<file path="src/rtl/ball_motion_ctrl.sv">
// Ball position/direction owner for the paddle game: reflects on crash bits,
// steps once per frame tick and sequences IDLE/SERVE/PLAY/MISS rounds.
module ball_motion_ctrl #(
  parameter int X_MIN     = 10,
  parameter int X_MAX     = 630,
  parameter int Y_MIN     = 10,
  parameter int Y_MAX     = 470,
  parameter int START_X   = 320,
  parameter int START_Y   = 240,
  parameter int STEP      = 2,
  parameter int MISS_HOLD = 60,
  parameter int MAX_MISS  = 3
) (
  input  logic       iCLK,
  input  logic       iRST_N,
  input  logic       iFrame_tick,
  input  logic       iStart,
  input  logic [3:0] iCrash,
  output logic [9:0] oBall_x,
  output logic [9:0] oBall_y,
  output logic [1:0] oState,
  output logic [7:0] oBounce_cnt,
  output logic [3:0] oMiss_cnt,
  output logic       oGame_over
);

  typedef enum logic [1:0] {
    IDLE  = 2'd0,
    SERVE = 2'd1,
    PLAY  = 2'd2,
    MISS  = 2'd3
  } state_t;

  localparam int HOLD_W = (MISS_HOLD > 1) ? $clog2(MISS_HOLD + 1) : 1;

  localparam logic [10:0] X_MIN11 = 11'(X_MIN);
  localparam logic [10:0] X_MAX11 = 11'(X_MAX);
  localparam logic [10:0] Y_MIN11 = 11'(Y_MIN);
  localparam logic [10:0] Y_MAX11 = 11'(Y_MAX);
  localparam logic [10:0] STEP11  = 11'(STEP);
  localparam logic [9:0]  START_X10 = 10'(START_X);
  localparam logic [9:0]  START_Y10 = 10'(START_Y);
  localparam logic [3:0]  MAX_MISS4 = 4'(MAX_MISS);
  localparam logic [HOLD_W-1:0] HOLD_LAST = HOLD_W'(MISS_HOLD - 1);

  state_t            state, state_nx;
  logic [9:0]        ball_x, ball_x_nx;
  logic [9:0]        ball_y, ball_y_nx;
  logic              dir_x, dir_x_nx;
  logic              dir_y, dir_y_nx;
  logic [7:0]        bounce_cnt, bounce_cnt_nx;
  logic [3:0]        miss_cnt, miss_cnt_nx;
  logic              game_over, game_over_nx;
  logic [HOLD_W-1:0] hold_cnt, hold_cnt_nx;

  function automatic logic [9:0] clamp11(input logic [10:0] v,
                                         input logic [10:0] lo,
                                         input logic [10:0] hi);
    if (v < lo)      return lo[9:0];
    else if (v > hi) return hi[9:0];
    else             return v[9:0];
  endfunction

  // dir=1 means increasing coordinate; a decrement below zero is treated as
  // hitting the low clamp instead of wrapping.
  function automatic logic [9:0] step_axis(input logic [9:0]  p,
                                           input logic        dir,
                                           input logic [10:0] lo,
                                           input logic [10:0] hi);
    logic [10:0] ext;
    ext = {1'b0, p};
    if (dir)                return clamp11(ext + STEP11, lo, hi);
    else if (ext < STEP11)  return lo[9:0];
    else                    return clamp11(ext - STEP11, lo, hi);
  endfunction

  always_ff @(posedge iCLK or negedge iRST_N) begin
    if (!iRST_N) begin
      state      <= IDLE;
      ball_x     <= START_X10;
      ball_y     <= START_Y10;
      dir_x      <= 1'b1;
      dir_y      <= 1'b0;
      bounce_cnt <= '0;
      miss_cnt   <= '0;
      game_over  <= 1'b0;
      hold_cnt   <= '0;
    end else begin
      state      <= state_nx;
      ball_x     <= ball_x_nx;
      ball_y     <= ball_y_nx;
      dir_x      <= dir_x_nx;
      dir_y      <= dir_y_nx;
      bounce_cnt <= bounce_cnt_nx;
      miss_cnt   <= miss_cnt_nx;
      game_over  <= game_over_nx;
      hold_cnt   <= hold_cnt_nx;
    end
  end

  always_comb begin
    state_nx      = state;
    ball_x_nx     = ball_x;
    ball_y_nx     = ball_y;
    dir_x_nx      = dir_x;
    dir_y_nx      = dir_y;
    bounce_cnt_nx = bounce_cnt;
    miss_cnt_nx   = miss_cnt;
    game_over_nx  = game_over;
    hold_cnt_nx   = hold_cnt;

    unique case (state)
      IDLE: begin
        ball_x_nx = START_X10;
        ball_y_nx = START_Y10;
        dir_x_nx  = 1'b1;
        dir_y_nx  = 1'b0;
        if (iStart) begin
          bounce_cnt_nx = '0;
          miss_cnt_nx   = '0;
          game_over_nx  = 1'b0;
          state_nx      = SERVE;
        end
      end

      SERVE: begin
        ball_x_nx = START_X10;
        ball_y_nx = START_Y10;
        dir_x_nx  = 1'b1;
        dir_y_nx  = 1'b0;
        if (iFrame_tick) state_nx = PLAY;
      end

      PLAY: begin
        if (iFrame_tick) begin
          if ({1'b0, ball_y} >= Y_MAX11) begin
            state_nx    = MISS;
            hold_cnt_nx = '0;
            if (miss_cnt < MAX_MISS4) miss_cnt_nx = miss_cnt + 4'd1;
          end else begin
            if (iCrash[3] && !iCrash[2]) dir_x_nx = 1'b1;
            if (iCrash[2] && !iCrash[3]) dir_x_nx = 1'b0;
            if (iCrash[1] && !iCrash[0]) dir_y_nx = 1'b1;
            if (iCrash[0] && !iCrash[1]) dir_y_nx = 1'b0;
            if (((dir_x_nx != dir_x) || (dir_y_nx != dir_y)) && (bounce_cnt != 8'hFF))
              bounce_cnt_nx = bounce_cnt + 8'd1;
            ball_x_nx = step_axis(ball_x, dir_x_nx, X_MIN11, X_MAX11);
            ball_y_nx = step_axis(ball_y, dir_y_nx, Y_MIN11, Y_MAX11);
          end
        end
      end

      MISS: begin
        if (iFrame_tick) begin
          if (hold_cnt == HOLD_LAST) begin
            hold_cnt_nx = '0;
            ball_x_nx   = START_X10;
            ball_y_nx   = START_Y10;
            dir_x_nx    = 1'b1;
            dir_y_nx    = 1'b0;
            if (miss_cnt == MAX_MISS4) begin
              state_nx     = IDLE;
              game_over_nx = 1'b1;
            end else begin
              state_nx = SERVE;
            end
          end else begin
            hold_cnt_nx = hold_cnt + 1'b1;
          end
        end
      end

      default: state_nx = IDLE;
    endcase
  end

  assign oBall_x     = ball_x;
  assign oBall_y     = ball_y;
  assign oState      = state;
  assign oBounce_cnt = bounce_cnt;
  assign oMiss_cnt   = miss_cnt;
  assign oGame_over  = game_over;

endmodule

</file>
<file path="config.mk">
export PLATFORM = asap7
export DESIGN_NAME = ball_motion_ctrl
export DESIGN_NICKNAME = d
export VERILOG_FILES = /design/src/rtl/ball_motion_ctrl.sv
export SDC_FILE = /design/constraint.sdc
export NUM_CORES = 1
export LEC_CHECK = 0
export BUFFER_PORTS_ARGS = -buffer_cell BUFx3_ASAP7_75t_R
export CAP_MARGIN = 20
export CORE_MARGIN = 1
export CORE_UTILIZATION = 35
export CORNER = BC
export DETAILED_ROUTE_END_ITERATION = 12
export GPL_ROUTABILITY_DRIVEN = 0
export PLACE_DENSITY = 0.5
export SLEW_MARGIN = 20
export SYNTH_ARGS = -nofsm -noshare
export SYNTH_HDL_FRONTEND = slang
export SYNTH_SLANG_ARGS = --single-unit
</file>
<file path="constraint.sdc">
# times in ps, capacitances in fF
create_clock -name iCLK -period 280 [get_ports iCLK]
set_input_delay 14 -clock iCLK [delete_from_list [all_inputs] [get_ports iCLK]]
set_output_delay 14 -clock iCLK [all_outputs]
set_load 1 [all_outputs]
</file>
* Word level (Yosys, flattened, before mapping)
Cells that the tools add are included.
Widths: inputs -> output; s select.
** Word-level totals
- Memories kept :: 0
- Flip-flop bits (word level) :: 43
- Logic and storage cells :: 137
- Output and inout port bits :: 35
- ROM bits :: 0
- Bits in writable memories :: 0
- Bits in latches :: 0
** Cells by class
- Add/sub/neg operators :: 7
- Equality and inequality tests :: 18
- Reductions and logical operators :: 21
- $mul :: 0
- Bitwise operators :: 0
- Shift-type cells :: 0
- Divide/modulo/power cells :: 0
- Mux-type cells :: 70
- Order comparisons :: 12
** Operators by type and width (count)
- $mux 10 :: 20
- $pmux 10 s3 :: 2
- $lt 11x4->1 const B :: 4
- $mux 8 :: 4
- $mux 6 :: 4
- $mux 1 :: 23
- $add 10x2->11 const B :: 2
- $gt 11x10->1 const B :: 2
- $gt 11x9->1 const B :: 2
- $sub 10x2->11 const B :: 2
- $lt 10x2->1 const B :: 2
- $ne 2x2->1 const B :: 10
- $mux 4 :: 4
- $pmux 8 s2 :: 1
- $reduce_and 5->1 :: 3
- $mux 2 :: 6
- $pmux 6 s2 :: 1
- $ge 10x9->1 const B :: 1
- $add 8x1->8 const B :: 1
- $ne 8x8->1 const B :: 1
- $pmux 2 s4 :: 1
- $pmux 4 s2 :: 1
- $reduce_and 4->1 :: 2
- $add 6x1->6 const B :: 1
- other kinds (16) :: 28

* Longest topological paths before layout
Gate-level depths: netlist of run 1.
- Word-level depth :: 14
- Mapped depth :: 9
- Depth with buffers taken out :: 6

* Least setup slack after synthesis of run 1
OpenSTA, ideal clock, no wires.
- Path kind :: reg-to-reg
- Start :: reg bounce_cnt[0], in the netlist oBounce_cnt[0]
- End :: reg bounce_cnt[2], in the netlist oBounce_cnt[2]
- Cell stages (with the launch flop) :: 8
- Setup time :: 15.7 ps
- Path slack :: 45.4 ps
- Data arrival time :: 218.9 ps
- Buffers on the path :: 1
- Data required time :: 264.3 ps
- Path through :: DFFASRHQNx1 > OR5x1 > OR3x2 > OR2x2 > AO32x1 > BUFx3 > OA211x2 > OAI22x1
** On the way
- Word-level cells in the longest chain between the ends :: 5
- Elaborated cells between the ends (all ways) :: 9
** Ends and longest elaborated chain
- start: declaration :: RTL line 51 : logic [7:0] bounce_cnt, bounce_cnt_nx;
- start signal: assignment :: RTL line 94 : bounce_cnt <= bounce_cnt_nx;
- $add 8x1->8 :: RTL line 146 : bounce_cnt_nx = bounce_cnt + 8'd1;
- $mux 8 :: RTL line 145 : if (((dir_x_nx != dir_x) || (dir_y_nx != dir_y)) && (bounce_cnt != 8'hFF))
- $mux 8 :: RTL line 136 : if ({1'b0, ball_y} >= Y_MAX11) begin
- $mux 8 :: RTL line 135 : if (iFrame_tick) begin
- $pmux 8 s2 :: RTL line 112 : unique case (state)
Parallel ways exist; a longest one is shown, timed or not. The select of a mux whose other input is x is not followed.
A chain may end at the register's enable or synchronous reset.

* Final worst setup path of run 1
- Start :: reg bounce_cnt[2], in the netlist oBounce_cnt[2]
- End :: reg bounce_cnt[2], in the netlist oBounce_cnt[2]
Same word-level chain as after synthesis.

==> qor.csv, run 1 <==
metric,value,unit
drtAntennaViolNets,0,
ctsHtreeMaxLevel,2,
reg2reg_to,oBounce_cnt[2],
period_share,88.4,%
cpLargestDelayFamily,simple AND/OR/NAND/NOR gates,
status,"complete, no violations",
grt_pass1_vias,3458,
reg2reg_setup_slack,32,ps
initial_core_util,36.1,%
fillerInstances,697,
startpoint,oBounce_cnt[2],
dieArea,186,um2
drt_iter0_drc,85,
cts_made_buffers,5,
critical_path_arrival,280,ps
grt.overflow.total,0,
rsz0062_at_grt,no,
clock_sinks,40,
drive_gt1_share,32.9,%
combinationalPowerShare,56.4,%
io_pins,43,
synthDistinctLibCells,40,
power_density,21100,nW/um2
io_buffers,39,
avgSynthCellArea,0.126,um2
yosysWarningCount,1,
final.min_clock_period,248,ps
netlist_area,47.5,um2
skew,4.06,ps
critPathKind,reg2reg,
clock_latency,45,ps
cp-start-kind,flop,
path_buf_inv,0,
relSlewSlack,78.0,%
peakVddDrop,0.00433,V
grt_max_degree,23,
worstPathRequired,312,ps
cts.reportedPaths.clkPinSlew,21,ps
num_antenna_cells,0,
synth_top_cell_by_area,DFFASRHQNx1,
yosys.area.top_type_share,31.9,%
ys_seq_elements,40,
critPathMaxStageDelay,57,ps
ys_top_cells_by_area,"DFFASRHQNx1, AO21x1, INVx1",
synthArstFlopShare,100,%
path_depth,6,
cts_tree,built,
postSynthCellCount,378,
place_hpwl,813,um
yosys_most_used_dff,DFFASRHQNx1,
power_frac_clock,15.9,%
die_x,13.6,um
cp_slowest_cell,DFFASRHQNx1,
power_report.internal_total,0.000695,W
row_count,42,
endpoint,oBounce_cnt[2],
yosysSeqAreaShare,31.9,%
cap_violations,0,
p_seq_share,27.7,%
placed_cell_area,54.1,um2
finalWirelength,1120,um
worst_setup_path_end_kind,flop,
cts_root_buffer,BUFx4,
die_h,13.6,um
cts_buffer_depth,2,
reg2reg_depth,6,
setup_violations,0,
routedWlPerCell,2.06,um
hold_path_class,in2async,
sw_frac_of_total,40.8,%
max_freq,4040,MHz
core,132,um2
vias,3795,
final_area,55.7,um2
cp_max_fo,6,
finalNetCount,466,
grt_pass1_wl,1760,um
area_growth,17.2,%
dr.pass1.iters,3,
drc,0,
worst-slew-pin-transition,70.4,ps
cp_cell_sequence,"OR5x1, OR3x2, OR2x2, AO32x1, OA211x2, OAI22x1",
p_switching,0.000480,W
gr-usage-all-layers,7.57,%
reg2reg_from,oBounce_cnt[2],
final_hold_viol_count,0,
routed_via_density,6.99,
drv_slew,0,
p_leak,32.3,nW
timing.setup.tns,0,ps
[logic make-up (layout without fill, tap and decap cells)]
logic type	count (synthesis)	in the layout	share of synthesized area (%)
other	2	43	0.184
buffers and inverters	78	118	9.39
xor gates and xnor gates	14	14	4.73
adders and majority gates	3	3	0.829
DFF	40	40	31.9
AOI/OAI and AO/OA	121	121	29.8
and+or+nand+nor	120	120	23.1
[tightest hold or removal path, delay by kind of cell]
kind	cells	cell delay [ps]
buf+inv	4	59
[metrics by stage]
stage | hold WS (ps) | std cells | total power [W] | utilization, % | setup slack (ps)
3_3_place_gp | 33.7 | 529 | 0.000993 | 41.1 | 37.0
6_report | 9.24 | 543 | 0.00117 | 42.3 | 32.4
2_1_floorplan | -11.8 | 419 | 0.000869 | - | 45.4
4_1_cts | 8.76 | 543 | 0.00118 | 42.3 | 33.0
3_5_place_dp | 32.8 | 529 | 0.000991 | 41.1 | 35.2
5_1_grt | 10.0 | 543 | 0.00122 | 42.3 | 24.9
[registers in the layout, summed over array words and instances (netlist names)]
name	cells
hold_cnt	6
oBounce_cnt	8
dir_x	1
oBall_x	9
oGame_over	1
oMiss_cnt	4
dir_y	1
oState	2
oBall_y	8
[power by group through the flow]
stage / Combinational, W / Clock (W) / Sequential, W
6_report: 0.000663 / 0.000187 / 0.000325
5_1_grt: 0.000695 / 0.000196 / 0.000330
4_1_cts: 0.000665 / 0.000191 / 0.000325
3_5_place_dp: 0.000662 / 0 / 0.000330
3_3_place_gp: 0.000662 / 0 / 0.000330
2_1_floorplan: 0.000566 / 0 / 0.000302
[layout by cell type, fill, tap and decap left out, types with 6 or more instances in the layout]
cell         count
OAI21x1         11
AO21x1          35
NAND2x1         16
OR4x1            6
BUFx3           52
OA211x2         11
TIEHIx1         40
OA21x2          19
XNOR2x2         11
AO32x1           7
BUFx2            6
DFFASRHQNx1     40
AO221x1          6
NOR2x1          19
OR2x2           12
AND3x1          23
INVx1           52
AND2x2          14
AO22x1           7
OR3x1           15
[what timing repair did]
action,in CTS,in global routing
endpoints found under the hold margin,40,0
gates resized for setup,0,0
setup buffers,0,0
hold buffers,6,0
[routing by layer]
layer	vias to the layer above	global-route usage [%]	wire, um
M7	-	0	0
M6	0	0	0
M5	0	1.65	25
M4	28	2.14	67
M3	154	15.4	551
M2	2166	17.5	473
M1	1447	-	-
[worst min path at each step]
stage	start	end	slack, ps	depth (start not counted)
6_report	iRST_N	oState[0]	9	4
5_1_grt	iRST_N	oBall_y[4]	10	4
4_1_cts	iFrame_tick	hold_cnt[0]	9	4
3_5_place_dp	iRST_N	oBall_y[3]	33	1
3_3_place_gp	iRST_N	oBall_y[3]	34	1
2_1_floorplan	iRST_N	dir_x	-12	0
[final cells by class]
type	count	area [um2]	share of cell area, %
Clock buffer	8	1.15	2.07
Timing Repair Buffer	58	4.99	8.95
Tie cell	43	1.88	3.38
Sequential cell	40	15.2	27.2
Tap cell	84	2.45	4.40
Multi-Input combinational cell	258	27.8	49.9
Inverter	52	2.27	4.08
[cells in the mapped netlist, types with 11 or more instances]
cell	number
OA211x2	11
BUFx2	18
DFFASRHQNx1	40
OR2x2	12
OA21x2	19
INVx1	52
AND2x2	14
NAND2x1	16
XNOR2x2	11
NOR2x1	19
AND3x1	23
AO21x1	35
OR3x1	15
OAI21x1	11
(Power assumes the default switching activity.)
==> run 2: changes to the inputs <==
BUFFER_PORTS_ARGS = -buffer_cell BUFx2_ASAP7_75t_R   (was -buffer_cell BUFx3_ASAP7_75t_R)
==> run 2 against run 1 <==
  * The flow now finishes with violations (hold timing)
  * Cell count fell by 1.1%
  * Sequential share of layout area rose by 0.72 points
  * Core utilization fell by 1.1 points
  * First-iteration DRC count fell by 9.4%
  * Hold slack got worse by 11 ps
  * Final area fell by 2.6%
  * Maximum frequency rose by 0.37%
  * Power fell by 6.5%
  * Clock-buffer cell count fell by 3
  * Routed wire length fell by 0.36%
==> qor.csv, run 2 (synthesis gave the netlist of run 1 again) <==
metric,value,unit
max_freq,4050,MHz
row_count,42,
layout_common_cells,"INVx1, DFFASRHQNx1, TIEHIx1, BUFx2, AO21x1",
finalWirelength,1110,um
core,132,um2
vias,3769,
worst-slew-pin-transition,152,ps
grt_pass1_vias,3478,
grt.overflow.total,0,
die_x,13.6,um
status,finished with violations,
drive_gt1_share,32.0,%
cts_root_buffer,BUFx4,
largest_reg_flops,9,
cap_violations,0,
m3WireLength,551,um
final_hold_viol_count,5,
cts_made_buffers,5,
relSlewSlack,52.6,%
num_antenna_cells,0,
skew,2.45,ps
drt_iter0_drc,77,
critPathKind,reg2reg,
cts.repair.resized,0,
routed_via_density,7.02,
p_leak,30.4,nW
cts.reportedPaths.clkPinSlew,19,ps
peakVddDrop,0.00371,V
io_pins,43,
final.min_clock_period,247,ps
routedWlPerCell,2.07,um
drtAntennaViolNets,0,
placed_cell_area,53.5,um2
critical_path_arrival,278,ps
area_growth,14.2,%
cts_buffer_depth,2,
dieArea,186,um2
violations,hold timing,
io_buffers,39,
hold_path_class,in2async,
clock_sinks,40,
finalNetCount,461,
period_share,88.1,%
routed-wl-m4,59,um
grt_pass1_wl,1760,um
ctsHtreeMaxLevel,2,
dr.pass1.iters,4,
gr-usage-all-layers,7.65,%
worstPathRequired,312,ps
clock_latency,45,ps
final_common_cell,INVx1,
final_area,54.3,um2
rsz0062_at_grt,no,
worst_setup_path_end_kind,flop,
power_density,20200,nW/um2
cts_tree,built,
setup_violations,0,
holdWs,-1.51,ps
cp-start-kind,flop,
cp_max_fo,6,
fillerInstances,752,
m2Wirelength,475,um
die_h,13.6,um
initial_core_util,36.1,%
place_hpwl,829,um
drc,0,
timing.setup.tns,0,ps
drv_slew,0,
grt_max_degree,41,
[run 2: cell types whose count changed in the layout (fill, tap and decap cells not counted)]
| cell | previous run | this run |
|---|---|---|
| BUFx12 | 2 | 0 |
| BUFx8 | 1 | 0 |
| BUFx3 | 52 | 13 |
| INVx3 | 0 | 2 |
| BUFx2 | 6 | 40 |
[run 2: critical path: stages (launching register included)]
cell         delay [ps]
DFFASRHQNx1          56
OR5x1                46
OR3x2                32
OR2x2                18
AO32x1               35
OA211x2              36
OAI22x1               9
[run 2: path summary, 6_finish.rpt]
| check | from | endpoint | slack, ps | cells after the start |
|---|---|---|---|---|
| worst max-delay path | oBounce_cnt[2] | oBounce_cnt[2] | 33 | 6 |
| worst min-delay path | iRST_N | oBall_y[3] | -2 | 1 |
| worst max register to register | oBounce_cnt[2] | oBounce_cnt[2] | 33 | 6 |
| worst min register to register | oMiss_cnt[3] | oMiss_cnt[3] | 46 | 1 |
| max in group asynchronous | iRST_N | oBall_x[6] | 223 | 1 |
| min in group iCLK | iStart | oMiss_cnt[2] | 2 | 3 |
[run 2: per-layer routing]
metal | GRT usage [%] | share of wire [%] | up-vias
M3 | 15.2 | 50 | 160
M5 | 1.76 | 2.4 | 0
M6 | 0 | 0 | 0
M2 | 18.1 | 43 | 2138
M1 | - | - | 1436
M7 | 0 | 0 | -
M4 | 2.23 | 5.3 | 35
[run 2: cell type report]
| cell class | count | area [um2] | area share [%] |
|---|---|---|---|
| multi-input combinational | 258 | 27.8 | 51.2 |
| sequential | 40 | 15.2 | 27.9 |
| timing repair buffer | 53 | 4.05 | 7.47 |
| tap | 84 | 2.45 | 4.51 |
| inverter | 52 | 2.27 | 4.19 |
| tie | 43 | 1.88 | 3.47 |
| clock buffer | 5 | 0.510 | 0.940 |
| clock inverter | 2 | 0.146 | 0.269 |
[run 2: repair_timing]
action,4_1_cts,5_1_grt
setup buffers,0,0
endpoints found under the hold margin,1,0
hold buffers,1,0
endpoints found under the setup margin,0,0
[run 2: through the flow]
stage                     instances  util (%)  total power (W)  worst slack, ps
final                           537      41.2          0.00110             33.3
after global routing            537      41.2          0.00115             27.5
after CTS                       537      41.2          0.00110             34.0
after detailed placement        529      40.7         0.000975             35.6
after global placement          529      40.7         0.000974             37.4
after floorplan                 419         -         0.000869             45.4
[run 2: report_power, final]
group          switching (W)  internal, W  leakage [nW]
Combinational       0.000324     0.000321          25.5
Sequential         0.0000755     0.000249          4.39
Clock              0.0000808    0.0000469         0.478
==> run 3: changes to the inputs <==
ABC_AREA = 1   (was default)
==> run 3 against run 2 <==
  * Power up 43%
  * Sequential power is 8.6% higher
  * Register-to-register slack is essentially flat
  * Highest routed layer unchanged
  * Clock skew up 0.73 ps
  * The flow now finishes without violations
  * Critical path type unchanged
  * Sequential share of layout area shrank 3.3 points
  * Clock-buffer cell count up 1
  * Routed wire length down 4.4%
  * Final area up 13%
  * Combinational power grew 66%
  * Sequential cell count did not move
  * Non-clock buffer count fell by 3
  * Die area increased by 12%
==> qor.csv, run 3 <==
metric,value,unit
synth_commonest_cells,"INVx1, NOR2x1, NAND2x1",
worst_setup_path_end_kind,flop,
final_core_util,40.9,%
cp_max_fo,15,
critical_path_arrival,276,ps
period_share,88.0,%
multiInputGateArea,33.5,um2
hold_path_class,in2reg,
core,150,um2
grt_pass1_wl,1750,um
cts_root_buffer,BUFx4,
critPathMaxStageDelay,62,ps
power_frac_clock,9.1,%
ys_top_cells_by_area,"DFFASRHQNx1, NOR2x1, NAND2x1",
p_switching,0.000812,W
rsz0062_at_grt,no,
io_buffers,39,
critPathKind,reg2reg,
power.total,0.00157,W
drive_gt1_share,29.5,%
timing.setup.tns,0,ps
place_hpwl,854,um
sw_frac_of_total,51.7,%
netlist_area,54.2,um2
die_x,14.4,um
skew,3.19,ps
drc,0,
gr-usage-all-layers,6.49,%
drtAntennaViolNets,0,
status,"complete, no violations",
routed_via_density,6.12,
synth-simple-area-share,32.4,%
cap_violations,0,
grt_pass1_vias,3575,
synth_xor_area_share,5.33,%
dr.pass1.iters,4,
place_inst,611,
drv_slew,0,
synthArstFlopShare,100,%
synth_top_cell_by_area,DFFASRHQNx1,
layout_common_cells,"INVx1, NOR2x1, NAND2x1",
cpLargestDelayFamily,simple AND/OR/NAND/NOR gates,
postSynthCellCount,451,
dieArea,209,um2
avgSynthCellArea,0.120,um2
cp_slowest_cell,DFFASRHQNx1,
yosysMostFrequentCell,INVx1,
seqCellArea,15.2,um2
max_freq,4060,MHz
fillerInstances,825,
io_pins,43,
cts_buffer_depth,2,
cts.reportedPaths.clkPinSlew,20,ps
finalNetCount,539,
power_density,25600,nW/um2
synth_fa_ha_area_share,0,%
grt_max_degree,41,
yosysWarningCount,1,
crit_top_cell,NAND2x2,
cp_cell_sequence,"AND2x4, OR4x1, NOR2x2, NAND2x2, NAND2x2, BUFx6f, AOI21x1, AOI22x1",
power_report.internal_total,0.000758,W
ctsHtreeMaxLevel,2,
synthDistinctLibCells,34,
worst-slew-pin-transition,148,ps
area_growth,13.4,%
drt_iter0_drc,62,
vias,3806,
clock_sinks,40,
path_buf_inv,1,
finalWirelength,1060,um
synth_comb_area_leader,simple AND/OR/NAND/NOR gates,
final.min_clock_period,246,ps
yosys_most_used_dff,DFFASRHQNx1,
yosysSeqAreaShare,28.0,%
synth_compound_area_share,24.0,%
cts_made_buffers,5,
initial_core_util,36.1,%
final_common_cell,INVx1,
cp-start-kind,flop,
p_leak,34.2,nW
row_count,45,
num_antenna_cells,0,
routedWlPerCell,1.71,um
relSlewSlack,53.8,%
p_seq_share,22.5,%
worstPathRequired,309,ps
grt.overflow.total,0,
clock_latency,44,ps
combinationalPowerShare,68.4,%
ys_seq_elements,40,
layout.cells.non_filler,622,
cts_tree,built,
setup_violations,0,
largest_reg_flops,9,
die_h,14.4,um
yosys.area.top_type_share,28.0,%
post-cts-setup-buffers,0,
peakVddDrop,0.00422,V
final_hold_viol_count,0,
## run 3: path summary, 6_finish.rpt
check | startpoint | end | slack (ps) | cells past startpoint
min | iFrame_tick | hold_cnt[0] | 8 | 4
max | oBall_y[5] | oBall_x[4] | 34 | 8
max reg2reg | oBall_y[5] | oBall_x[4] | 34 | 8
max in group asynchronous | iRST_N | oBall_x[8] | 211 | 2
min in group asynchronous | iRST_N | oBall_y[2] | 9 | 2
min reg2reg | oGame_over | oGame_over | 39 | 1
## run 3: what timing repair did
item	CTS	global route
endpoints found under the hold margin	14	0
hold buffers	3	0
resized for setup	0	0
## run 3: area by class of cell
type	instances	area share, %
tie cells	43	3.06
well taps	90	4.27
inverters	77	5.89
clock inverters	2	0.285
flip-flops and latches	40	24.7
multi-input cells	314	54.5
repair buffers	50	6.22
clock buffers	6	1.12
## run 3: per-layer routing
layer	vias up	GRT usage, %	routed length, um
M1	1539	-	-
M2	2117	15.6	470
M3	121	12.7	520
M4	29	1.74	48
M5	0	1.61	24
M6	0	0	0
M7	-	0	0
## run 3: metrics by stage
| step | hold slack (ps) | setup slack (ps) | instance area (um2) |
|---|---|---|---|
| 5_1_grt | 6.84 | 23.2 | 61.4 |
| 2_1_floorplan | -11.8 | 62.5 | 56.0 |
| 3_3_place_gp | 38.2 | 40.3 | 60.3 |
| 4_1_cts | 6.55 | 34.4 | 61.4 |
| 6_report | 7.90 | 33.6 | 61.4 |
| 3_5_place_dp | 38.7 | 37.5 | 60.3 |
## run 3: cell families (layout without fill, tap and decap cells)
family / after synthesis / after routing
buffers and inverters: 95 / 135
and+or+nand+nor: 176 / 176
xor gates and xnor gates: 18 / 18
DFF: 40 / 40
other: 2 / 43
AOI/OAI and AO/OA: 120 / 120
## run 3: power by group through the flow
stage | Clock [W] | Combinational [W] | Sequential [W]
after floorplan | 0 | 0.00101 | 0.000316
after global placement | 0 | 0.00108 | 0.000359
after detailed placement | 0 | 0.00108 | 0.000358
after CTS | 0.000149 | 0.00108 | 0.000354
after global routing | 0.000155 | 0.00113 | 0.000359
final | 0.000143 | 0.00107 | 0.000353
## run 3: worst reg2reg max path, stage by stage, from the launching register on
cell	delay (ps)
DFFASRHQNx1	62
AND2x4	24
OR4x1	28
NOR2x2	17
NAND2x2	15
NAND2x2	34
BUFx6f	28
AOI21x1	12
AOI22x1	12
